The PDK used here is ASAP7 with modified .lib files: the timing, capacitance and power values were changed, while the .lef, .gds and wire RC files are unchanged. All results below are for the modified .lib, and differ from what the original PDK gives.

File: config.mk
export PLATFORM = asap7
export DESIGN_NAME = noc_link_tx_flat
export DESIGN_NICKNAME = d
export VERILOG_FILES = /design/src/rtl/noc_link_tx_if.sv /design/src/rtl/noc_link_tx.sv /design/src/flat_wrapper.sv
export SDC_FILE = /design/constraint.sdc
export NUM_CORES = 1
export LEC_CHECK = 0
export BUFFER_PORTS_ARGS = -buffer_cell BUFx2_ASAP7_75t_R
export CORE_MARGIN = 2.5
export CORE_UTILIZATION = 40
export CORNER = WC
export CTS_CLUSTER_SIZE = 30
export DETAILED_ROUTE_END_ITERATION = 12
export PLACE_DENSITY = 0.66
export SYNTH_ARGS = -nofsm -noshare
export SYNTH_HDL_FRONTEND = slang
export SYNTH_SLANG_ARGS = --single-unit
export TNS_END_PERCENT = 50
export WC_NLDM_LIB_FILES = /design/modified/asap7sc7p5t_AO_RVT_SS_nldm_211120.lib /design/modified/asap7sc7p5t_INVBUF_RVT_SS_nldm_220122.lib /design/modified/asap7sc7p5t_OA_RVT_SS_nldm_211120.lib /design/modified/asap7sc7p5t_SIMPLE_RVT_SS_nldm_211120.lib /design/modified/asap7sc7p5t_SEQ_RVT_SS_nldm_220123.lib
File: constraint.sdc
# times in ps, capacitances in fF
create_clock -name clk -period 300 [get_ports clk]
set_input_delay 60 -clock clk [delete_from_list [all_inputs] [get_ports clk]]
set_output_delay 60 -clock clk [all_outputs]
set_load 2 [all_outputs]
File: src/rtl/noc_link_tx_if.sv
// Link transmitter bus bundle: buffer read side plus credit-based link side.
// The master modport is the transmitter; the slave modport is its environment
// (output buffer FIFO and downstream router input).
interface noc_link_tx_if #(
    parameter int unsigned FLIT_W = 16
);
    logic [FLIT_W-1:0] buf_data;
    logic              buf_empty;
    logic              buf_read;
    logic              link_valid;
    logic [FLIT_W-1:0] link_flit;
    logic              link_credit;

    modport master (
        input  buf_data,
        input  buf_empty,
        input  link_credit,
        output buf_read,
        output link_valid,
        output link_flit
    );

    modport slave (
        output buf_data,
        output buf_empty,
        output link_credit,
        input  buf_read,
        input  link_valid,
        input  link_flit
    );
endinterface

File: src/rtl/noc_link_tx.sv
// Credit-based link transmitter. Pops flits from the output buffer only while
// the downstream buffer has a free slot, forwards them onto the link two cycles
// after the pop, checks packet framing on the outgoing stream and counts packets.
module noc_link_tx #(
    parameter int unsigned FLIT_W  = 16,
    parameter int unsigned CREDITS = 4,
    parameter int unsigned CNT_W   = 3
) (
    input  logic               clk,
    input  logic               rst,
    noc_link_tx_if.master      lnk,
    output logic [CNT_W-1:0]   credits,
    output logic [7:0]         pkts_sent,
    output logic               frame_err,
    output logic               credit_err,
    output logic               busy
);

    localparam logic [CNT_W-1:0] CreditsFull = CNT_W'(CREDITS);
    localparam logic [CNT_W-1:0] CntOne      = CNT_W'(1);

    // Flit type field: bit 0 marks a head, bit 1 marks a tail.
    localparam logic [1:0] TypeBody   = 2'b00;
    localparam logic [1:0] TypeHead   = 2'b01;
    localparam logic [1:0] TypeTail   = 2'b10;
    localparam logic [1:0] TypeSingle = 2'b11;

    typedef enum logic {StOut, StIn} frame_state_e;

    logic [CNT_W-1:0]  credits_q, credits_d;
    logic              credit_err_q, credit_err_d;
    logic              in_flight_q;
    logic              link_valid_q;
    logic [FLIT_W-1:0] link_flit_q;
    frame_state_e      state_q, state_d;
    logic [7:0]        pkts_q, pkts_d;
    logic              frame_err_q, frame_err_d;
    logic              issue;
    logic [1:0]        flit_type;

    // Held low during reset so no pop can slip out while the pipeline is cleared.
    assign issue     = rst && !lnk.buf_empty && (credits_q != '0);
    assign flit_type = link_flit_q[FLIT_W-1 -: 2];

    assign lnk.buf_read   = issue;
    assign lnk.link_valid = link_valid_q;
    assign lnk.link_flit  = link_flit_q;
    assign credits        = credits_q;
    assign pkts_sent      = pkts_q;
    assign frame_err      = frame_err_q;
    assign credit_err     = credit_err_q;
    assign busy           = link_valid_q || in_flight_q;

    // Credit accounting: reserve on issue, release on returned pulse, saturate at full.
    always_comb begin
        credits_d    = credits_q;
        credit_err_d = credit_err_q;
        case ({lnk.link_credit, issue})
            2'b10: begin
                if (credits_q == CreditsFull) begin
                    credit_err_d = 1'b1;
                end else begin
                    credits_d = credits_q + CntOne;
                end
            end
            2'b01:   credits_d = credits_q - CntOne;
            default: ;
        endcase
    end

    // Credit counter and overflow flag.
    always_ff @(posedge clk or negedge rst) begin
        if (!rst) begin
            credits_q    <= CreditsFull;
            credit_err_q <= 1'b0;
        end else begin
            credits_q    <= credits_d;
            credit_err_q <= credit_err_d;
        end
    end

    // Two-stage read pipeline: issue -> capture buffer data -> drive link.
    always_ff @(posedge clk or negedge rst) begin
        if (!rst) begin
            in_flight_q  <= 1'b0;
            link_valid_q <= 1'b0;
            link_flit_q  <= '0;
        end else begin
            in_flight_q  <= issue;
            link_valid_q <= in_flight_q;
            if (in_flight_q) begin
                link_flit_q <= lnk.buf_data;
            end
        end
    end

    // Framing next state: errors only report; an unexpected head restarts the packet.
    always_comb begin
        state_d     = state_q;
        pkts_d      = pkts_q;
        frame_err_d = frame_err_q;
        if (link_valid_q) begin
            unique case (state_q)
                StOut: begin
                    unique case (flit_type)
                        TypeHead:   state_d = StIn;
                        TypeSingle: pkts_d  = pkts_q + 8'd1;
                        default:    frame_err_d = 1'b1;
                    endcase
                end
                StIn: begin
                    unique case (flit_type)
                        TypeBody: ;
                        TypeTail: begin
                            state_d = StOut;
                            pkts_d  = pkts_q + 8'd1;
                        end
                        TypeHead: frame_err_d = 1'b1;
                        TypeSingle: begin
                            frame_err_d = 1'b1;
                            state_d     = StOut;
                            pkts_d      = pkts_q + 8'd1;
                        end
                        default: ;
                    endcase
                end
                default: state_d = StOut;
            endcase
        end
    end

    // Framing state, packet counter and sticky framing error.
    always_ff @(posedge clk or negedge rst) begin
        if (!rst) begin
            state_q     <= StOut;
            pkts_q      <= 8'd0;
            frame_err_q <= 1'b0;
        end else begin
            state_q     <= state_d;
            pkts_q      <= pkts_d;
            frame_err_q <= frame_err_d;
        end
    end

endmodule

File: src/flat_wrapper.sv
// flat-port wrapper written by rule: the top's interface ports become plain ports
module noc_link_tx_flat 
#(
    parameter int unsigned FLIT_W  = 16,
    parameter int unsigned CREDITS = 4,
    parameter int unsigned CNT_W   = 3
)
  (clk, rst, credits, pkts_sent, frame_err, credit_err, busy, lnk_buf_data, lnk_buf_empty, lnk_link_credit, lnk_buf_read, lnk_link_valid, lnk_link_flit);
  noc_link_tx_if #(.FLIT_W(FLIT_W)) lnk_i ();
  input  logic clk;
  input  logic rst;
  output logic [CNT_W-1:0] credits;
  output logic [7:0] pkts_sent;
  output logic frame_err;
  output logic credit_err;
  output logic busy;
  input wire logic [$bits(lnk_i.buf_data)-1:0] lnk_buf_data;
  input wire logic [$bits(lnk_i.buf_empty)-1:0] lnk_buf_empty;
  input wire logic [$bits(lnk_i.link_credit)-1:0] lnk_link_credit;
  output wire logic [$bits(lnk_i.buf_read)-1:0] lnk_buf_read;
  output wire logic [$bits(lnk_i.link_valid)-1:0] lnk_link_valid;
  output wire logic [$bits(lnk_i.link_flit)-1:0] lnk_link_flit;
  assign lnk_i.buf_data = lnk_buf_data;
  assign lnk_i.buf_empty = lnk_buf_empty;
  assign lnk_i.link_credit = lnk_link_credit;
  assign lnk_buf_read = lnk_i.buf_read;
  assign lnk_link_valid = lnk_i.link_valid;
  assign lnk_link_flit = lnk_i.link_flit;
  noc_link_tx #(.FLIT_W(FLIT_W), .CREDITS(CREDITS), .CNT_W(CNT_W)) u_core (.clk(clk), .rst(rst), .lnk(lnk_i), .credits(credits), .pkts_sent(pkts_sent), .frame_err(frame_err), .credit_err(credit_err), .busy(busy));
endmodule
File: asap7_excerpts/config.mk
# Some lines of asap7/config.mk
# The design's config.mk overrides what is set with ?=.
export DONT_USE_CELLS          = *x1p*_ASAP7* *xp*_ASAP7*
export DONT_USE_CELLS          += SDF* ICG*
export IO_PLACER_H             ?= M4
export IO_PLACER_V             ?= M5
export PLACE_DENSITY ?= 0.60
export MIN_ROUTING_LAYER       ?= M2
export MIN_CLK_ROUTING_LAYER   ?= M4
export MAX_ROUTING_LAYER       ?= M7
File: asap7_excerpts/tech.lef
# Some lines of asap7/lef/asap7_tech_1x_201209.lef
LAYER M1
  TYPE ROUTING ;
  DIRECTION VERTICAL ;
  PITCH 0.036 ;
  WIDTH 0.018 ;
END M1
LAYER M2
  TYPE ROUTING ;
  DIRECTION HORIZONTAL ;
  WIDTH 0.018 ;
  PITCH 0.045 0.036 ;
END M2
LAYER M3
  TYPE ROUTING ;
  DIRECTION VERTICAL ;
  PITCH 0.036 ;
  WIDTH 0.018 ;
END M3
LAYER M4
  TYPE ROUTING ;
  DIRECTION HORIZONTAL ;
  PITCH 0.048 ;
  WIDTH 0.024 ;
END M4
LAYER M5
  TYPE ROUTING ;
  DIRECTION VERTICAL ;
  PITCH 0.048 ;
  WIDTH 0.024 ;
END M5
LAYER M6
  TYPE ROUTING ;
  DIRECTION HORIZONTAL ;
  PITCH 0.064 ;
  WIDTH 0.032 ;
END M6
LAYER M7
  TYPE ROUTING ;
  DIRECTION VERTICAL ;
  PITCH 0.064 ;
  WIDTH 0.032 ;
  TYPE ROUTING ;
  DIRECTION VERTICAL ;
END M7
# Some lines of asap7/lef/asap7sc7p5t_28_R_1x_220121a.lef
SITE asap7sc7p5t
  CLASS CORE ;
  SIZE 0.054 BY 0.270 ;
END asap7sc7p5t
File: asap7_excerpts/setRC.tcl
# Some lines of asap7/setRC.tcl
# Resistance in kohm and capacitance in fF, per um of wire. Final timing uses extracted values instead.
set_layer_rc -layer M2 -resistance 4.62311E-02 -capacitance 1.84542E-01
set_layer_rc -layer M3 -resistance 3.63251E-02 -capacitance 1.53955E-01
set_layer_rc -layer M4 -resistance 2.03083E-02 -capacitance 1.89434E-01
set_layer_rc -layer M5 -resistance 1.93005E-02 -capacitance 1.71593E-01
set_layer_rc -layer M6 -resistance 1.18619E-02 -capacitance 1.76146E-01
set_layer_rc -layer M7 -resistance 1.25311E-02 -capacitance 1.47030E-01
set_wire_rc -signal -resistance 3.23151E-02 -capacitance 1.73323E-01
set_wire_rc -clock -resistance 5.13971E-02 -capacitance 1.44549E-01
File: asap7_excerpts/modified/cells.lib
/* Modified .lib (not the original ASAP7 values) */
/* Excerpt of the modified library that the flow read. Cells: for some kinds of gate, the type with
   the most instances after synthesis of the first run. Some cells of the worst setup path after
   synthesis of the first run are included. Delay tables are given for some arcs of that path, cut
   to the rows and columns near its slews and loads. Of an arc's conditions, only those that set its
   delay on the path are kept. Further tables are examples, with their first few index points only.
   All files have the units and conditions of the first. Everything else is left out. */
/* /design/modified/asap7sc7p5t_AO_RVT_SS_nldm_211120.lib (modified) */
library (asap7sc7p5t_AO_RVT_SS_nldm_211120) {
  delay_model : table_lookup;
  capacitive_load_unit (1,ff);
  leakage_power_unit : "1pW";
  time_unit : "1ps";
  voltage_unit : "1V";
  nom_voltage : 0.63;
  lu_table_template (delay_template_7x7_x1) {
    variable_1 : input_net_transition;
    variable_2 : total_output_net_capacitance;
  }
  power_lut_template (power_template_7x7_x1) {
    variable_1 : input_transition_time;
    variable_2 : total_output_net_capacitance;
  }
  cell (AO211x2_ASAP7_75t_R) {
    area : 0.23328;
    pin (Y) {
      direction : output;
      function : "(A1 * A2) + (B) + (C)";
      timing () {
        related_pin : "B";
        timing_sense : positive_unate;
        timing_type : combinational;
        when : "(A1 * !A2 * !C)";
        cell_fall (delay_template_7x7_x1) {
          index_1 ("20, 40, 80");
          index_2 ("1.44, 2.88");
          values ( \
            "33.8709, 38.4214", \
            "37.6783, 42.2183", \
            "43.2201, 47.9693" \
          );
        }
      }
    }
    pin (A1) {
      direction : input;
      capacitance : 0.978511;
      rise_capacitance : 0.967999;
      fall_capacitance : 0.978511;
    }
    pin (A2) {
      direction : input;
      capacitance : 0.921014;
      rise_capacitance : 0.915783;
      fall_capacitance : 0.921014;
    }
    pin (B) {
      direction : input;
      capacitance : 0.890882;
      rise_capacitance : 0.881035;
      fall_capacitance : 0.890882;
    }
    pin (C) {
      direction : input;
      capacitance : 0.936966;
      rise_capacitance : 0.936966;
      fall_capacitance : 0.934568;
    }
  }
  cell (AO21x1_ASAP7_75t_R) {
    area : 0.08748;
    leakage_power () {
      value : 702.051;
    }
    pin (Y) {
      direction : output;
      function : "(A1 * A2) + (B)";
      internal_power () {
        related_pin : "B";
        when : "(!A1 * !A2)";
        rise_power (power_template_7x7_x1) {
          index_1 ("5, 10, 20");
          index_2 ("0.72, 1.44");
          values ( \
            "0.0594485, 0.0613987", \
            "0.0577265, 0.0597522", \
            "0.0545604, 0.0563527" \
          );
        }
      }
    }
    pin (A1) {
      direction : input;
      capacitance : 0.596827;
      rise_capacitance : 0.596827;
      fall_capacitance : 0.58819;
    }
    pin (A2) {
      direction : input;
      capacitance : 0.612772;
      rise_capacitance : 0.612496;
      fall_capacitance : 0.612772;
    }
    pin (B) {
      direction : input;
      capacitance : 0.613804;
      rise_capacitance : 0.609396;
      fall_capacitance : 0.613804;
    }
  }
}
/* /design/modified/asap7sc7p5t_INVBUF_RVT_SS_nldm_220122.lib (modified) */
library (asap7sc7p5t_INVBUF_RVT_SS_nldm_211120) {
  lu_table_template (delay_template_7x7_x1) {
    variable_1 : input_net_transition;
    variable_2 : total_output_net_capacitance;
  }
  cell (BUFx2_ASAP7_75t_R) {
    area : 0.0729;
    leakage_power () {
      value : 1640.73;
    }
    pin (Y) {
      direction : output;
      function : "A";
      timing () {
        related_pin : "A";
        timing_sense : positive_unate;
        timing_type : combinational;
        cell_rise (delay_template_7x7_x1) {
          index_1 ("5, 10");
          index_2 ("1.44, 2.88, 5.76");
          values ( \
            "16.5968, 20.1993, 26.7685", \
            "17.8869, 21.5054, 28.007" \
          );
        }
      }
    }
    pin (A) {
      direction : input;
      capacitance : 0.531825;
      rise_capacitance : 0.531825;
      fall_capacitance : 0.531694;
    }
  }
  cell (INVx1_ASAP7_75t_R) {
    area : 0.04374;
    leakage_power () {
      value : 473.796;
    }
    pin (Y) {
      direction : output;
      function : "!A";
      timing () {
        related_pin : "A";
        timing_sense : negative_unate;
        timing_type : combinational;
        cell_rise (delay_template_7x7_x1) {
          index_1 ("5, 10, 20");
          index_2 ("0.72, 1.44");
          values ( \
            "11.029, 16.2319", \
            "12.9931, 18.2319", \
            "16.8831, 22.232" \
          );
        }
      }
    }
    pin (A) {
      direction : input;
      capacitance : 0.763971;
      rise_capacitance : 0.763971;
      fall_capacitance : 0.763108;
    }
  }
}
/* /design/modified/asap7sc7p5t_OA_RVT_SS_nldm_211120.lib (modified) */
library (asap7sc7p5t_OA_RVT_SS_nldm_211120) {
  lu_table_template (delay_template_7x7_x1) {
    variable_1 : input_net_transition;
    variable_2 : total_output_net_capacitance;
  }
  cell (OA211x2_ASAP7_75t_R) {
    area : 0.11664;
    leakage_power () {
      value : 1010.12;
    }
    pin (Y) {
      direction : output;
      function : "(A1 * B * C) + (A2 * B * C)";
      timing () {
        related_pin : "A1";
        timing_sense : positive_unate;
        timing_type : combinational;
        cell_rise (delay_template_7x7_x1) {
          index_1 ("5, 10, 20");
          index_2 ("1.44, 2.88");
          values ( \
            "28.7538, 33.7124", \
            "29.8083, 34.7547", \
            "32.0589, 37.0198" \
          );
        }
      }
    }
    pin (A1) {
      direction : input;
      capacitance : 0.411791;
      rise_capacitance : 0.409549;
      fall_capacitance : 0.411791;
    }
    pin (A2) {
      direction : input;
      capacitance : 0.438077;
      rise_capacitance : 0.438077;
      fall_capacitance : 0.437667;
    }
    pin (B) {
      direction : input;
      capacitance : 0.332097;
      rise_capacitance : 0.332097;
      fall_capacitance : 0.327541;
    }
    pin (C) {
      direction : input;
      capacitance : 0.341392;
      rise_capacitance : 0.341392;
      fall_capacitance : 0.335125;
    }
  }
}
/* /design/modified/asap7sc7p5t_SIMPLE_RVT_SS_nldm_211120.lib (modified) */
library (asap7sc7p5t_SIMPLE_RVT_SS_nldm_211120) {
  lu_table_template (delay_template_7x7_x1) {
    variable_1 : input_net_transition;
    variable_2 : total_output_net_capacitance;
  }
  power_lut_template (power_template_7x7_x1) {
    variable_1 : input_transition_time;
    variable_2 : total_output_net_capacitance;
  }
  cell (AND2x2_ASAP7_75t_R) {
    area : 0.08748;
    leakage_power () {
      value : 1671.26;
    }
    pin (Y) {
      direction : output;
      function : "(A * B)";
      timing () {
        related_pin : "A";
        timing_sense : positive_unate;
        timing_type : combinational;
        cell_rise (delay_template_7x7_x1) {
          index_1 ("5, 10, 20");
          index_2 ("1.44, 2.88, 5.76");
          values ( \
            "20.1154, 24.1488, 31.2528", \
            "21.1291, 25.1605, 32.2694", \
            "22.9913, 27.0101, 34.1168" \
          );
        }
      }
      internal_power () {
        related_pin : "B";
        rise_power (power_template_7x7_x1) {
          index_1 ("5, 10, 20");
          index_2 ("1.44, 2.88, 5.76");
          values ( \
            "0.0833088, 0.0869388, 0.0901626", \
            "0.08229, 0.0856794, 0.0889914", \
            "0.0801594, 0.0832986, 0.0864258" \
          );
        }
      }
    }
    pin (A) {
      direction : input;
      capacitance : 0.407221;
      rise_capacitance : 0.407221;
      fall_capacitance : 0.39781;
    }
    pin (B) {
      direction : input;
      capacitance : 0.446253;
      rise_capacitance : 0.445798;
      fall_capacitance : 0.446253;
    }
  }
  cell (NAND2x1_ASAP7_75t_R) {
    area : 0.08748;
    leakage_power () {
      value : 785.323;
    }
    pin (Y) {
      direction : output;
      function : "(!A) + (!B)";
      timing () {
        related_pin : "A";
        timing_sense : negative_unate;
        timing_type : combinational;
        cell_rise (delay_template_7x7_x1) {
          index_1 ("5, 10");
          index_2 ("0.72, 1.44");
          values ( \
            "9.66157, 12.7251", \
            "10.7228, 13.8127" \
          );
        }
      }
    }
    pin (A) {
      direction : input;
      capacitance : 0.934148;
      rise_capacitance : 0.934148;
      fall_capacitance : 0.901344;
    }
    pin (B) {
      direction : input;
      capacitance : 0.933688;
      rise_capacitance : 0.933596;
      fall_capacitance : 0.933688;
    }
  }
  cell (OR3x1_ASAP7_75t_R) {
    area : 0.08748;
    leakage_power () {
      value : 528.766;
    }
    pin (Y) {
      direction : output;
      function : "(A) + (B) + (C)";
    }
    pin (A) {
      direction : input;
      capacitance : 0.691966;
      rise_capacitance : 0.691966;
      fall_capacitance : 0.691033;
    }
    pin (B) {
      direction : input;
      capacitance : 0.643738;
      rise_capacitance : 0.635429;
      fall_capacitance : 0.643738;
    }
    pin (C) {
      direction : input;
      capacitance : 0.644394;
      rise_capacitance : 0.633137;
      fall_capacitance : 0.644394;
    }
  }
  cell (OR4x2_ASAP7_75t_R) {
    area : 0.11664;
    pin (Y) {
      direction : output;
      function : "(A) + (B) + (C) + (D)";
      timing () {
        related_pin : "D";
        timing_sense : positive_unate;
        timing_type : combinational;
        cell_fall (delay_template_7x7_x1) {
          index_1 ("10, 20, 40");
          index_2 ("2.88, 5.76");
          values ( \
            "45.7996, 52.4189", \
            "46.8706, 53.4984", \
            "48.6803, 55.3116" \
          );
        }
      }
    }
    pin (A) {
      direction : input;
      capacitance : 0.69603;
      rise_capacitance : 0.69603;
      fall_capacitance : 0.692419;
    }
    pin (B) {
      direction : input;
      capacitance : 0.639788;
      rise_capacitance : 0.632525;
      fall_capacitance : 0.639788;
    }
    pin (C) {
      direction : input;
      capacitance : 0.636799;
      rise_capacitance : 0.628235;
      fall_capacitance : 0.636799;
    }
    pin (D) {
      direction : input;
      capacitance : 0.659339;
      rise_capacitance : 0.647564;
      fall_capacitance : 0.659339;
    }
  }
  cell (OR5x1_ASAP7_75t_R) {
    area : 0.11664;
    pin (Y) {
      direction : output;
      function : "(A) + (B) + (C) + (D) + (E)";
      timing () {
        related_pin : "E";
        timing_sense : positive_unate;
        timing_type : combinational;
        cell_fall (delay_template_7x7_x1) {
          index_1 ("10, 20, 40");
          index_2 ("0.72, 1.44");
          values ( \
            "41.6452, 45.7596", \
            "42.7538, 46.8609", \
            "44.5421, 48.6471" \
          );
        }
      }
    }
    pin (A) {
      direction : input;
      capacitance : 0.608653;
      rise_capacitance : 0.608653;
      fall_capacitance : 0.60603;
    }
    pin (B) {
      direction : input;
      capacitance : 0.547771;
      rise_capacitance : 0.539914;
      fall_capacitance : 0.547771;
    }
    pin (C) {
      direction : input;
      capacitance : 0.545824;
      rise_capacitance : 0.535596;
      fall_capacitance : 0.545824;
    }
    pin (D) {
      direction : input;
      capacitance : 0.547437;
      rise_capacitance : 0.535389;
      fall_capacitance : 0.547437;
    }
    pin (E) {
      direction : input;
      capacitance : 0.594304;
      rise_capacitance : 0.58101;
      fall_capacitance : 0.594304;
    }
  }
  cell (TIEHIx1_ASAP7_75t_R) {
    area : 0.04374;
    leakage_power () {
      value : 0.665827;
    }
    pin (H) {
      direction : output;
      function : "1";
    }
  }
  cell (XNOR2x1_ASAP7_75t_R) {
    area : 0.17496;
    pin (Y) {
      direction : output;
      function : "(A * B) + (!A * !B)";
      timing () {
        related_pin : "B";
        timing_sense : negative_unate;
        timing_type : combinational;
        when : "!A";
        cell_rise (delay_template_7x7_x1) {
          index_1 ("10, 20, 40");
          index_2 ("0.72, 1.44");
          values ( \
            "9.96018, 12.8889", \
            "11.5405, 14.4694", \
            "14.0623, 17.4383" \
          );
        }
      }
    }
    pin (A) {
      direction : input;
      capacitance : 1.3931;
      rise_capacitance : 1.38115;
      fall_capacitance : 1.3931;
    }
    pin (B) {
      direction : input;
      capacitance : 1.40192;
      rise_capacitance : 1.39616;
      fall_capacitance : 1.40192;
    }
  }
  cell (XNOR2x2_ASAP7_75t_R) {
    area : 0.16038;
    leakage_power () {
      value : 1967.98;
    }
    pin (Y) {
      direction : output;
      function : "(A * B) + (!A * !B)";
    }
    pin (A) {
      direction : input;
      capacitance : 0.902191;
      rise_capacitance : 0.901377;
      fall_capacitance : 0.902191;
    }
    pin (B) {
      direction : input;
      capacitance : 0.858791;
      rise_capacitance : 0.858791;
      fall_capacitance : 0.773648;
    }
  }
}
/* /design/modified/asap7sc7p5t_SEQ_RVT_SS_nldm_220123.lib (modified) */
library (asap7sc7p5t_SEQ_RVT_SS_nldm_220123) {
  lu_table_template (delay_template_7x7) {
    variable_1 : input_net_transition;
    variable_2 : total_output_net_capacitance;
  }
  power_lut_template (passive_power_template_7x1) {
    variable_1 : input_transition_time;
  }
  cell (DFFASRHQNx1_ASAP7_75t_R) {
    area : 0.37908;
    leakage_power () {
      value : 1601.76;
    }
    pin (QN) {
      direction : output;
      function : "IQN";
      timing () {
        related_pin : "CLK";
        timing_sense : non_unate;
        timing_type : rising_edge;
        cell_fall (delay_template_7x7) {
          index_1 ("5, 10");
          index_2 ("1.44, 2.88, 5.76, 11.52");
          values ( \
            "69.0678, 79.9984, 95.8219, 120.975", \
            "70.4947, 81.4275, 97.2402, 122.421" \
          );
        }
      }
    }
    pin (CLK) {
      direction : input;
      capacitance : 0.438322;
      rise_capacitance : 0.438322;
      fall_capacitance : 0.43773;
      internal_power () {
        when : "(!D * !RESETN * !SETN * !QN)";
        rise_power (passive_power_template_7x1) {
          index_1 ("5, 10, 20");
          values ( \
            "0.218636, 0.217017, 0.214452" \
          );
        }
      }
    }
    pin (D) {
      direction : input;
      capacitance : 0.533089;
      rise_capacitance : 0.533089;
      fall_capacitance : 0.52691;
    }
    pin (RESETN) {
      direction : input;
      capacitance : 0.711065;
      rise_capacitance : 0.711065;
      fall_capacitance : 0.708077;
    }
    pin (SETN) {
      direction : input;
      capacitance : 1.03667;
      rise_capacitance : 1.03667;
      fall_capacitance : 1.03616;
    }
    ff (IQN,IQNN) {
      clear : "!SETN";
      clocked_on : "CLK";
      next_state : "!D";
      preset : "!RESETN";
    }
  }
}
Results with the modified .lib:
Word-level counts from Yosys, hierarchy flattened
Index checks and enable logic that the tools add are counted.

word-level totals
  bits in registers = 32
  bits of input ports = 20
  output and inout port bits = 32
  word-level logic and storage cells = 46

cells by class
  add/sub/neg operators = 3
  eq/ne operators = 11
  mux-type cells = 11
  bitwise gates (word level) = 1
  reductions and logical operators = 12

operators with widths
  kind                 number
  $mux 8               2
  $pmux 8 s2           1
  $add 8x1->8 const B  1
  $ne 2x2->1 const B   4
  $eq 2x2->1 const B   3
  $pmux 3 s2           1
  $reduce_and 3->1     2
  $eq 2x1->1 const B   2
  $mux 1               4
  $pmux 1 s2           2
  $reduce_and 2->1     2
  $reduce_or 2->1      2
  $add 3x1->3 const B  1
  $eq 3x3->1 const B   1
  $mux 3               1
  $reduce_bool 3->1    1
  $sub 3x1->3 const B  1
  $logic_and 1x1->1    2
  $ne 2x1->1 const B   1
  $reduce_bool 2->1    1
  $logic_not 1->1      1
  $logic_or 1x1->1     1
  $not 1->1            1

Longest topological paths before layout
Gate-level depths: netlist of the first run.

  depth after elaboration = 6
  depth in mapped cells = 5
  gate-level depth less buffers = 4

Worst setup path before layout of the first run
No wires, ideal clock.

  kind = register to register
  start = reg u_core.link_valid_q (netlist: u_core.lnk.link_valid)
  end = reg u_core.pkts_q[7] (netlist: u_core.pkts_sent[7])
  library setup time = 27.1 ps
  arrival = 234.8 ps
  data required time = 272.9 ps
  slack = 38.1 ps
  stages on the path, launching flop included = 5
  path buffers = 0
  period minus slack after synthesis = 261.9 ps
  path through = DFFASRHQNx1 -> AO211x2 -> OR4x2 -> OR5x1 -> XNOR2x1

between the ends
  cells in the longest elaborated chain, start to end = 1

ends and longest elaborated chain
  element                     RTL line            RTL
  from (decl)                 noc_link_tx.sv:33   logic link_valid_q;
  from (signal assigned)      noc_link_tx.sv:90   link_valid_q <= in_flight_q;
  $reduce_and 3->1 (no line)  --
  to (signal assigned)        noc_link_tx.sv:140  pkts_q <= pkts_d;
  to (decl)                   noc_link_tx.sv:36   logic [7:0] pkts_q, pkts_d;

No other way between the ends.
A chain may end at the register's enable or synchronous reset.

Worst setup path after layout of the first run
  start = reg u_core.credits_q[0] (netlist: u_core.credits[0])
  end = out lnk_buf_read

between the ends
  cells in the longest elaborated chain, start to end = 2

ends and longest elaborated chain
  element                 RTL line            RTL
  from (decl)             noc_link_tx.sv:30   logic [CNT_W-1:0] credits_q, credits_d;
  from (signal assigned)  noc_link_tx.sv:74   credits_q <= CreditsFull;
  from (signal assigned)  noc_link_tx.sv:77   credits_q <= credits_d;
  $reduce_bool 3->1       noc_link_tx.sv:42   assign issue = rst && !lnk.buf_empty && (credits_q != '0);
  $logic_and 1x1->1       noc_link_tx.sv:42
  to (decl)               flat_wrapper.sv:20  output wire logic [$bits(lnk_i.buf_read)-1:0] lnk_buf_read;

No other way between the ends.

Use of the excerpt's cells after synthesis of the first run
instances and area
  cell                          number  area of all instances (um^2)
  INVx1                         33      1.443
  DFFASRHQNx1                   32      12.131
  AO21x1                        21      1.837
  AND2x2                        18      1.575
  XNOR2x2                       6       0.962
  OA211x2                       4       0.467
  OR3x1                         4       0.350
  BUFx2                         4       0.292
  NAND2x1                       3       0.262
  XNOR2x1                       2       0.350
  OR4x2                         2       0.233
  AO211x2                       1       0.233
  OR5x1                         1       0.117
  TIEHIx1                       1       0.044
  types not in the excerpt (7)  13      1.414
  all cells                     145     21.710

Slew, load and delay along the worst setup path after synthesis of the first run
No wires, ideal clock.

start of the path
  kind = register to register
  clock arrival at the launching flip-flop = 0.0 ps

arc by arc
  cell         pins       edge in and out  input slew (ps)  fanout  load (fF)  arc delay (ps)
  DFFASRHQNx1  CLK -> QN  rise -> fall     0.0              5       3.98       84.6
  AO211x2      B -> Y     fall -> fall     54.2             4       2.87       44.2
  OR4x2        D -> Y     fall -> fall     21.2             5       3.47       48.3
  OR5x1        E -> Y     fall -> fall     22.7             1       1.40       46.9
  XNOR2x1      B -> Y     fall -> rise     19.7             1       0.53       10.7

end of the path
  arrival = 234.8 ps
  data required time = 272.9 ps
  slack = 38.1 ps

Results with the modified .lib:
==> results of run 1 <==
## stage by stage
stage	util, %	cell area [um2]	worst slack [ps]	cells	setup TNS (ps)
6_report	57.4	29.4	8.23	289	0
5_1_grt	57.4	29.4	-0.0445	289	-0.0445
4_1_cts	57.3	29.3	6.05	288	0
3_5_place_dp	55.4	28.4	42.0	280	0
3_3_place_gp	55.4	28.4	43.4	280	0
2_1_floorplan	-	23.1	38.1	176	0
## layout by cell type, fill, tap and decap left out
master | synthesis | routed
AO21x1 | 21 | 21
BUFx2 | 4 | 62
AND3x1 | 1 | 1
BUFx10 | 0 | 2
XNOR2x2 | 6 | 6
AO211x2 | 1 | 1
INVx1 | 33 | 33
BUFx8 | 0 | 1
OR4x2 | 2 | 2
OR5x1 | 1 | 1
INVx2 | 1 | 1
OAI21x1 | 4 | 4
OAI22x1 | 1 | 1
OA21x2 | 2 | 2
OR4x1 | 3 | 3
DFFASRHQNx1 | 32 | 32
XNOR2x1 | 2 | 2
TIEHIx1 | 1 | 32
OA211x2 | 4 | 4
NAND2x1 | 3 | 3
OR3x1 | 4 | 4
AND2x2 | 18 | 18
BUFx6f | 1 | 1
## cells by family (layout without fill, tap and decap cells)
kind of cell / count (synthesis) / count (layout)
AND/OR/NAND/NOR: 32 / 32
other: 1 / 32
AO/OA/AOI/OAI: 33 / 33
XOR/XNOR: 8 / 8
buffers and inverters: 39 / 100
flip-flops: 32 / 32
## sequential cells by signal, summed over array words and instances, names as in the netlist
name	count
u_core.credit_err	1
u_core.credits	3
u_core.frame_err	1
u_core.in_flight_q	1
u_core.lnk.link_flit	16
u_core.lnk.link_valid	1
u_core.pkts_sent	8
u_core.state_q	1
## synth_stat cells
master        n
NAND2x1       3
AND3x1        1
BUFx2         4
OA211x2       4
OR4x1         3
AO211x2       1
XNOR2x1       2
OA21x2        2
OR5x1         1
BUFx6f        1
TIEHIx1       1
OR4x2         2
OR3x1         4
INVx2         1
OAI21x1       4
XNOR2x2       6
OAI22x1       1
AND2x2       18
DFFASRHQNx1  32
INVx1        33
AO21x1       21
## cell type report
type / instances / area share (%)
Inverter: 34 / 5.11
Timing Repair Buffer: 58 / 14.6
Tie cell: 32 / 4.76
Clock buffer: 8 / 3.22
Multi-Input combinational cell: 73 / 25.8
Tap cell: 52 / 5.16
Sequential cell: 32 / 41.3
## report_power, final
part	switching (W)	internal [W]
Combinational	0.0000912	0.0000768
Clock	0.0000344	0.0000386
Sequential	0.0000255	0.000142
## per-layer routing
layer / GRT usage (%) / up-vias / wire length, um
M5: 1.93 / 0 / 37
M2: 8.38 / 819 / 171
M3: 6.55 / 90 / 202
M7: 0 / - / 0
M1: - / 599 / -
M6: 0 / 0 / 0
M4: 3.48 / 31 / 77
## repair_timing
item	4_1_cts	5_1_grt
endpoints found under the setup margin	0	1
setup buffers	0	1
endpoints found under the hold margin	0	0
## worst max-delay path, cell delays in order, from the launching register on
cell         delay, ps
DFFASRHQNx1        102
NAND2x1             25
OA211x2             33
BUFx2               22
## worst min path at each step
stage | from | to | slack [ps] | cells past startpoint
finish | lnk_buf_data[9] | u_core.lnk.link_flit[9] | 28 | 2
CTS | lnk_buf_data[9] | u_core.lnk.link_flit[9] | 27 | 2
global route | lnk_buf_data[3] | u_core.lnk.link_flit[3] | 24 | 2
detailed placement | u_core.credit_err | u_core.credit_err | 59 | 1
global placement | u_core.credit_err | u_core.credit_err | 60 | 1
floorplan | rst | u_core.credits[2] | 27 | 0
==> results.py, run 1 <==
metrics = {
    "clocking": {
        "cts_buffers": 5,
        "postCtsHoldBufs": 0,
        "cts.sinks": 32,
        "cts-root-buf": "BUFx2",
        "cts-htree-levels": 2,
        "cts_buffer_depth": 2,
        "cts_resized": 0,
        "clk_latency_ps": 51,
        "cts.clk_slew.worst_paths_ps": 34,
        "cts_tree": "built",
    },
    "cells_and_area": {
        "register_area_um2": 12.1,
        "layout-drive-gt1-share_pct": 42.2,
        "syn_to_final_growth_pct": 35.4,
        "multi_input_area_um2": 7.60,
        "fin_nets": 256,
        "diodes": 0,
        "nFillCells": 300,
    },
    "min_path": {
        "hold_path.class": "primary input to flip-flop",
    },
    "floorplanning": {
        "rows": 26,
        "fp.dieW_um": 12.4,
        "num_io_pins": 52,
        "core-area_um2": 51.2,
        "die_height_um": 12.4,
        "die-area_um2": 153,
        "start_util_pct": 42.4,
    },
    "sta": {
        "fin_skew_ps": 5.21,
        "relSlewSlack_pct": 54.7,
        "hold_violations": 0,
        "tightest_slew_ps": 145,
        "slew_viol_final": 0,
        "fmax_mhz": 3430,
        "finalCritPeriodShare_pct": 97.3,
        "setup_viol": 0,
        "fin_crit_ps": 292,
        "hold_ws_ps": 28.0,
    },
    "job": {
        "max-cap-violations": 0,
    },
    "worst_setup_path": {
        "start_kind": "flip-flop",
        "r2r-start": "u_core.state_q",
        "crit_start": "u_core.credits[0]",
        "regToRegSetupSlack_ps": 38,
        "crit_required_ps": 240,
        "worst_r2r_endpoint": "u_core.pkts_sent[7]",
        "crit_arrival_ps": 232,
        "crit_end": "lnk_buf_read",
        "cp-end-kind": "output pin",
        "critPathKind": "flip-flop to output pin",
        "reg2reg_depth": 4,
        "cp_max_fo": 6,
    },
    "global_routing": {
        "track_usage_pct": 4.07,
        "grt_pass1_vias": 1450,
        "grt_first_pass_wirelength_um": 767,
        "grt_max_degree": 33,
        "gr-total-overflow": 0,
    },
    "detailed_routing": {
        "drt_iter0_drc": 73,
        "via_count": 1539,
        "drc": 0,
        "viasPerCell": 5.33,
        "routed_wl_um": 489,
        "antenna_left": 0,
        "wire_per_inst_um": 1.69,
        "firstDrtPassIters": 2,
    },
    "run_status": {
        "outcome": "finished clean",
    },
    "synthesis": {
        "synth-compound-area-share_pct": 15.4,
        "synth_top_area_share_pct": 55.9,
        "synthCells": 145,
        "synthesis.area_um2": 21.7,
        "synth.top_cells.by_area": "DFFASRHQNx1 (56%), AO21x1 (8.5%), AND2x2 (7.3%)",
        "synth.largest_area_cell": "DFFASRHQNx1",
        "syn_area_per_cell_um2": 0.150,
        "synth_fa_ha_area_share_pct": 0,
        "synthSimpleGateAreaFrac_pct": 13.5,
        "synth_xor_area_share_pct": 6.04,
        "ys_seq_area_share_pct": 55.9,
        "synth_comb_area_leader": "compound AO/OA/AOI/OAI gates",
        "ys_ff_latch": 32,
        "yosys_warnings": 1,
        "synth.distinct_cells": 21,
    },
    "placement": {
        "dpl.hpwl_um": 389,
        "place_congestion": 0.541,
        "port_buffers": 51,
    },
    "power_and_ir_drop": {
        "p_per_area_nw_per_um2": 13900,
        "finalPower_w": 0.000409,
        "p_leak_nw": 177,
        "ir_worst_vdd_v": 0.00262,
    },
}
Note: power is estimated with default switching activity, not from simulation.
==> inputs of run 2 (changes only) <==
Settings changed: PLACE_DENSITY 0.66 to unset, PLACE_DENSITY_LB_ADDON set to 0.15.
Results with the modified .lib:
==> run 2 against run 1 <==
Register-to-register slack hardly changed. Setup slack better by 2.7 ps. Sequential power about the same. Via count increased by 1.6%. Worst hold slack lost 23 ps. Clock-buffer cell count is the same. Total power down 4.7%. Combinational power about the same. Critical path type unchanged. Largest cell class unchanged.
==> results.py, run 2 (synthesis gave the netlist of run 1 again) <==
metrics = {
    "cells_and_area": {
        "fin_nets": 257,
        "layout-drive-gt1-share_pct": 42.4,
        "final_common_cell": "BUFx2",
        "syn_to_final_growth_pct": 34.2,
        "diodes": 0,
        "final_cell_count_no_fill": 290,
        "largest_register_ffs": 16,
        "final_cell_mix": "BUFx2 (66), INVx1 (33), DFFASRHQNx1 (32), TIEHIx1 (32), AO21x1 (21)",
    },
    "worst_setup_path": {
        "start_kind": "flip-flop",
        "crit_arrival_ps": 229,
        "cp_max_fo": 6,
        "crit_required_ps": 240,
        "critPathKind": "flip-flop to output pin",
        "cp-end-kind": "output pin",
    },
    "power_and_ir_drop": {
        "p_per_area_nw_per_um2": 13400,
        "p_leak_nw": 171,
        "ir_worst_vdd_v": 0.00285,
    },
    "detailed_routing": {
        "firstDrtPassIters": 2,
        "wire_per_inst_um": 1.63,
        "drc": 0,
        "drt_iter0_drc": 85,
        "routed_wl_um": 473,
        "via_count": 1563,
        "viasPerCell": 5.39,
        "antenna_left": 0,
    },
    "global_routing": {
        "grt_max_degree": 31,
        "grt_pass1_vias": 1513,
        "grt_first_pass_wirelength_um": 758,
        "track_usage_pct": 3.92,
        "gr-total-overflow": 0,
    },
    "sta": {
        "hold_violations": 0,
        "setup_viol": 0,
        "fin_crit_ps": 289,
        "slew_viol_final": 0,
        "setup_tns_ps": 0,
        "finalCritPeriodShare_pct": 96.4,
        "relSlewSlack_pct": 57.5,
        "fmax_mhz": 3460,
        "tightest_slew_ps": 136,
        "fin_skew_ps": 4.40,
        "rsz0062_at_grt": "no",
    },
    "floorplanning": {
        "start_util_pct": 42.4,
        "rows": 26,
        "fp.dieW_um": 12.4,
        "die-area_um2": 153,
        "die_height_um": 12.4,
        "core-area_um2": 51.2,
        "num_io_pins": 52,
    },
    "placement": {
        "dpl.hpwl_um": 399,
        "place_congestion": 0.537,
        "dp.cells": 282,
        "port_buffers": 51,
    },
    "clocking": {
        "cts_setup_buffers": 0,
        "cts_buffer_depth": 2,
        "cts-root-buf": "BUFx2",
        "clk_latency_ps": 48,
        "cts-htree-levels": 2,
        "cts.sinks": 32,
        "cts_buffers": 5,
        "cts.clk_slew.worst_paths_ps": 29,
        "cts_resized": 0,
        "cts_tree": "built",
        "postCtsHoldBufs": 0,
    },
    "job": {
        "max-cap-violations": 0,
    },
    "min_path": {
        "hold_path.class": "primary input to async pin",
    },
    "run_status": {
        "outcome": "finished clean",
    },
}
[run 2: changes by cell type in the layout (fill, tap and decap cells not counted)]
cell    change
BUFx2       +4
BUFx10      -2
BUFx6f      -1
[run 2: layer usage]
metal  track usage (%)  vias up  wire, um  part of all wire, %
M6                   0        0         0                    0
M2                7.62      842       162                   34
M4                3.14       31        66                   14
M5                1.44        0        32                  6.8
M7                   0        -         0                    0
M1                   -      601         -                    -
M3                7.15       89       211                   45
[run 2: final timing paths]
path | cells past startpoint | slack (ps) | from | to
setup / recovery | 3 | 11 | u_core.credits[0] | lnk_buf_read
hold / removal | 1 | 5 | rst | u_core.credit_err
setup reg to reg | 4 | 37 | u_core.state_q | u_core.pkts_sent[7]
hold reg to reg | 1 | 60 | u_core.credit_err | u_core.credit_err
max in group asynchronous | 2 | 179 | rst | u_core.credits[2]
min in group clk | 2 | 31 | lnk_buf_data[6] | u_core.lnk.link_flit[6]
[run 2: cell type report]
cell class	instances	area (um2)
fillers	317	22.0
inverters	34	1.50
multi-input cells	73	7.60
tie cells	32	1.40
well taps	52	1.52
clock buffers	8	0.685
flip-flops and latches	32	12.1
repair buffers	59	4.30
[run 2: where the power goes]
part | switching (W) | leakage (nW) | total [W] | internal [W]
registers | 0.0000260 | 28.7 | 0.000168 | 0.000142
clock network | 0.0000307 | 8.61 | 0.0000546 | 0.0000239
logic | 0.0000906 | 133 | 0.000167 | 0.0000759
[run 2: critical path, stage by stage, from the launching register on]
cell and delay, ps:
DFFASRHQNx1 101, NAND2x1 24, OA211x2 33, BUFx2 22
[run 2: per-stage QoR]
stage               setup WS, ps  hold slack [ps]  util, %  area [um2]  power, W
floorplan                   38.1             27.0        -        23.1  0.000283
CTS                         9.11             3.51     56.9        29.1  0.000396
global placement            43.4             59.4     55.6        28.4  0.000340
global route               0.935            0.773     56.9        29.1  0.000411
finish                      10.9             5.05     56.9        29.1  0.000389
detailed placement          40.9             59.0     55.6        28.4  0.000341
==> inputs of run 3 (changes only) <==
Settings changed: CELL_PAD_IN_SITES_DETAIL_PLACEMENT set to 0, CELL_PAD_IN_SITES_GLOBAL_PLACEMENT set to 1, CTS_BUF_LIST set to BUFx4_ASAP7_75t_R BUFx8_ASAP7_75t_R.
Results with the modified .lib:
==> run 3 against run 2 <==
Global-route usage grew 0.21 points. Critical path type unchanged. Sequential share of layout area is essentially flat. Maximum frequency shrank 0.26%. Largest power group unchanged. Final area is essentially flat. Clock skew shrank 1.6 ps. Non-clock buffer count shrank 3. Sequential power is essentially flat. Total power grew 3.4%. Die area is the same. Register-to-register slack is essentially flat. Combinational power is essentially flat. Setup slack lost 0.75 ps.
==> results.py, run 3 (synthesis gave the netlist of run 1 again) <==
metrics = {
    "global_routing": {
        "track_usage_pct": 4.13,
        "use_m3_pct": 7.31,
        "grt_util_m2_pct": 7.84,
        "grt_first_pass_wirelength_um": 786,
        "grt.busiest_layer": "M2",
        "gr-usage-m4_pct": 3.30,
        "gr-total-overflow": 0,
        "grt_pass1_vias": 1522,
        "grt_max_degree": 32,
    },
    "run_status": {
        "outcome": "finished clean",
    },
    "cells_and_area": {
        "multi_input_area_um2": 7.60,
        "largest_register_ffs": 16,
        "nFillCells": 300,
        "syn_to_final_growth_pct": 34.1,
        "diodes": 0,
        "layout-drive-gt1-share_pct": 41.7,
        "post-route-util_pct": 56.9,
        "final_common_cell": "BUFx2",
        "fin_nets": 254,
        "register_area_um2": 12.1,
        "fin_area_um2": 29.1,
        "final_cell_mix": "BUFx2 (56), INVx1 (33), DFFASRHQNx1 (32), TIEHIx1 (32), AO21x1 (21)",
    },
    "detailed_routing": {
        "drt_iter0_drc": 45,
        "wire_per_inst_um": 1.74,
        "dr_wl_m3_um": 211,
        "routed_wl_um": 500,
        "drc": 0,
        "wl_m4_um": 77,
        "firstDrtPassIters": 2,
        "viasPerCell": 5.28,
        "wl_m2_um": 167,
        "antenna_left": 0,
        "via_count": 1516,
    },
    "placement": {
        "dpl.hpwl_um": 408,
        "placed_cell_area_um2": 28.2,
        "dp_slack_ps": 37.7,
        "port_buffers": 51,
        "place_congestion": 0.545,
    },
    "floorplanning": {
        "start_util_pct": 42.4,
        "fp.dieW_um": 12.4,
        "core-area_um2": 51.2,
        "die-area_um2": 153,
        "num_io_pins": 52,
        "die_height_um": 12.4,
        "rows": 26,
    },
    "sta": {
        "hold_violations": 0,
        "relSlewSlack_pct": 55.9,
        "fmax_mhz": 3450,
        "fin_skew_ps": 2.80,
        "finalCritPeriodShare_pct": 96.6,
        "slew_viol_final": 0,
        "tightest_slew_ps": 141,
        "setup_tns_ps": 0,
        "finalWorstSetupSlack_ps": 10.1,
        "rsz0062_at_grt": "no",
        "fin_crit_ps": 290,
        "setup_viol": 0,
    },
    "power_and_ir_drop": {
        "swShare_pct": 37.1,
        "p_seq_share_pct": 42.1,
        "p_leak_nw": 172,
        "ir_worst_vdd_v": 0.00291,
        "p_int_w": 0.000253,
        "clkPwrFrac_pct": 17.2,
        "pwr-share-comb_pct": 40.8,
        "p_sw_w": 0.000149,
        "p_per_area_nw_per_um2": 13800,
    },
    "job": {
        "max-cap-violations": 0,
    },
    "clocking": {
        "cts-root-buf": "BUFx4",
        "clk_latency_ps": 51,
        "cts-htree-levels": 2,
        "cts_tree": "built",
        "cts_setup_buffers": 0,
        "postCtsHoldBufs": 0,
        "cts.sinks": 32,
        "cts_buffers": 5,
        "cts.clk_slew.worst_paths_ps": 20,
        "cts_resized": 0,
        "cts_buffer_depth": 2,
    },
    "worst_setup_path": {
        "cp_cell_sequence": "NAND2x1 -> OA211x2 -> BUFx2",
        "crit_required_ps": 240,
        "cp_max_fo": 6,
        "critPathTopFamily": "flip-flops",
        "cp-end-kind": "output pin",
        "max_stage_delay_ps": 99,
        "critPathKind": "flip-flop to output pin",
        "crit_buf_inv": 1,
        "start_kind": "flip-flop",
        "cp_slowest_cell": "DFFASRHQNx1",
        "crit_arrival_ps": 230,
    },
    "min_path": {
        "hold_path.class": "primary input to async pin",
    },
}
==> run 3: changes by cell type in the layout (fill, tap and decap cells not counted), sizes merged <==
cell  change
BUF       -3
==> run 3: metrics by stage <==
step | power [W] | instances | hold slack (ps)
finish | 0.000403 | 287 | 2.75
global route | 0.000424 | 287 | 1.03
CTS | 0.000408 | 287 | 2.08
detailed placement | 0.000339 | 279 | 57.9
global placement | 0.000336 | 279 | 57.7
floorplan | 0.000283 | 176 | 27.0
==> run 3: area by class of cell <==
cell class,count,area share (%)
multi-input combinational,73,26.1
clock buffer,8,3.05
tie,32,4.81
inverter,34,5.16
sequential,32,41.7
timing repair buffer,56,14.0
tap,52,5.21
==> run 3: routing by layer <==
layer  part of all wire, %  vias up
M7                       0        -
M6                       0        0
M5                     8.6        0
M4                      15       29
M3                      42       92
M2                      33      801
M1                       -      594
==> run 3: worst reg2reg max path: stages (launching register included) <==
cell and delay, ps:
DFFASRHQNx1 87, AO211x2 44, OR4x2 50, OR5x1 48, XNOR2x1 11
==> run 3: path summary, 6_finish.rpt <==
kind                                        start                      end  slack, ps  cells past startpoint
worst max-delay path            u_core.credits[0]             lnk_buf_read         10                      3
min in group clk                  lnk_buf_data[0]  u_core.lnk.link_flit[0]         30                      2
worst min-delay path                          rst        u_core.credit_err          3                      1
max in group asynchronous                     rst        u_core.credits[2]        180                      2
worst max register to register     u_core.state_q      u_core.pkts_sent[7]         38                      4
worst min register to register  u_core.credit_err        u_core.credit_err         60                      1
==> run 3: power groups by stage <==
| stage | registers, W | clock network, W | logic [W] |
|---|---|---|---|
| after floorplan | 0.000169 | 0 | 0.000114 |
| after global placement | 0.000170 | 0 | 0.000166 |
| after detailed placement | 0.000171 | 0 | 0.000168 |
| after CTS | 0.000170 | 0.0000701 | 0.000169 |
| after global routing | 0.000172 | 0.0000735 | 0.000178 |
| final | 0.000169 | 0.0000691 | 0.000164 |
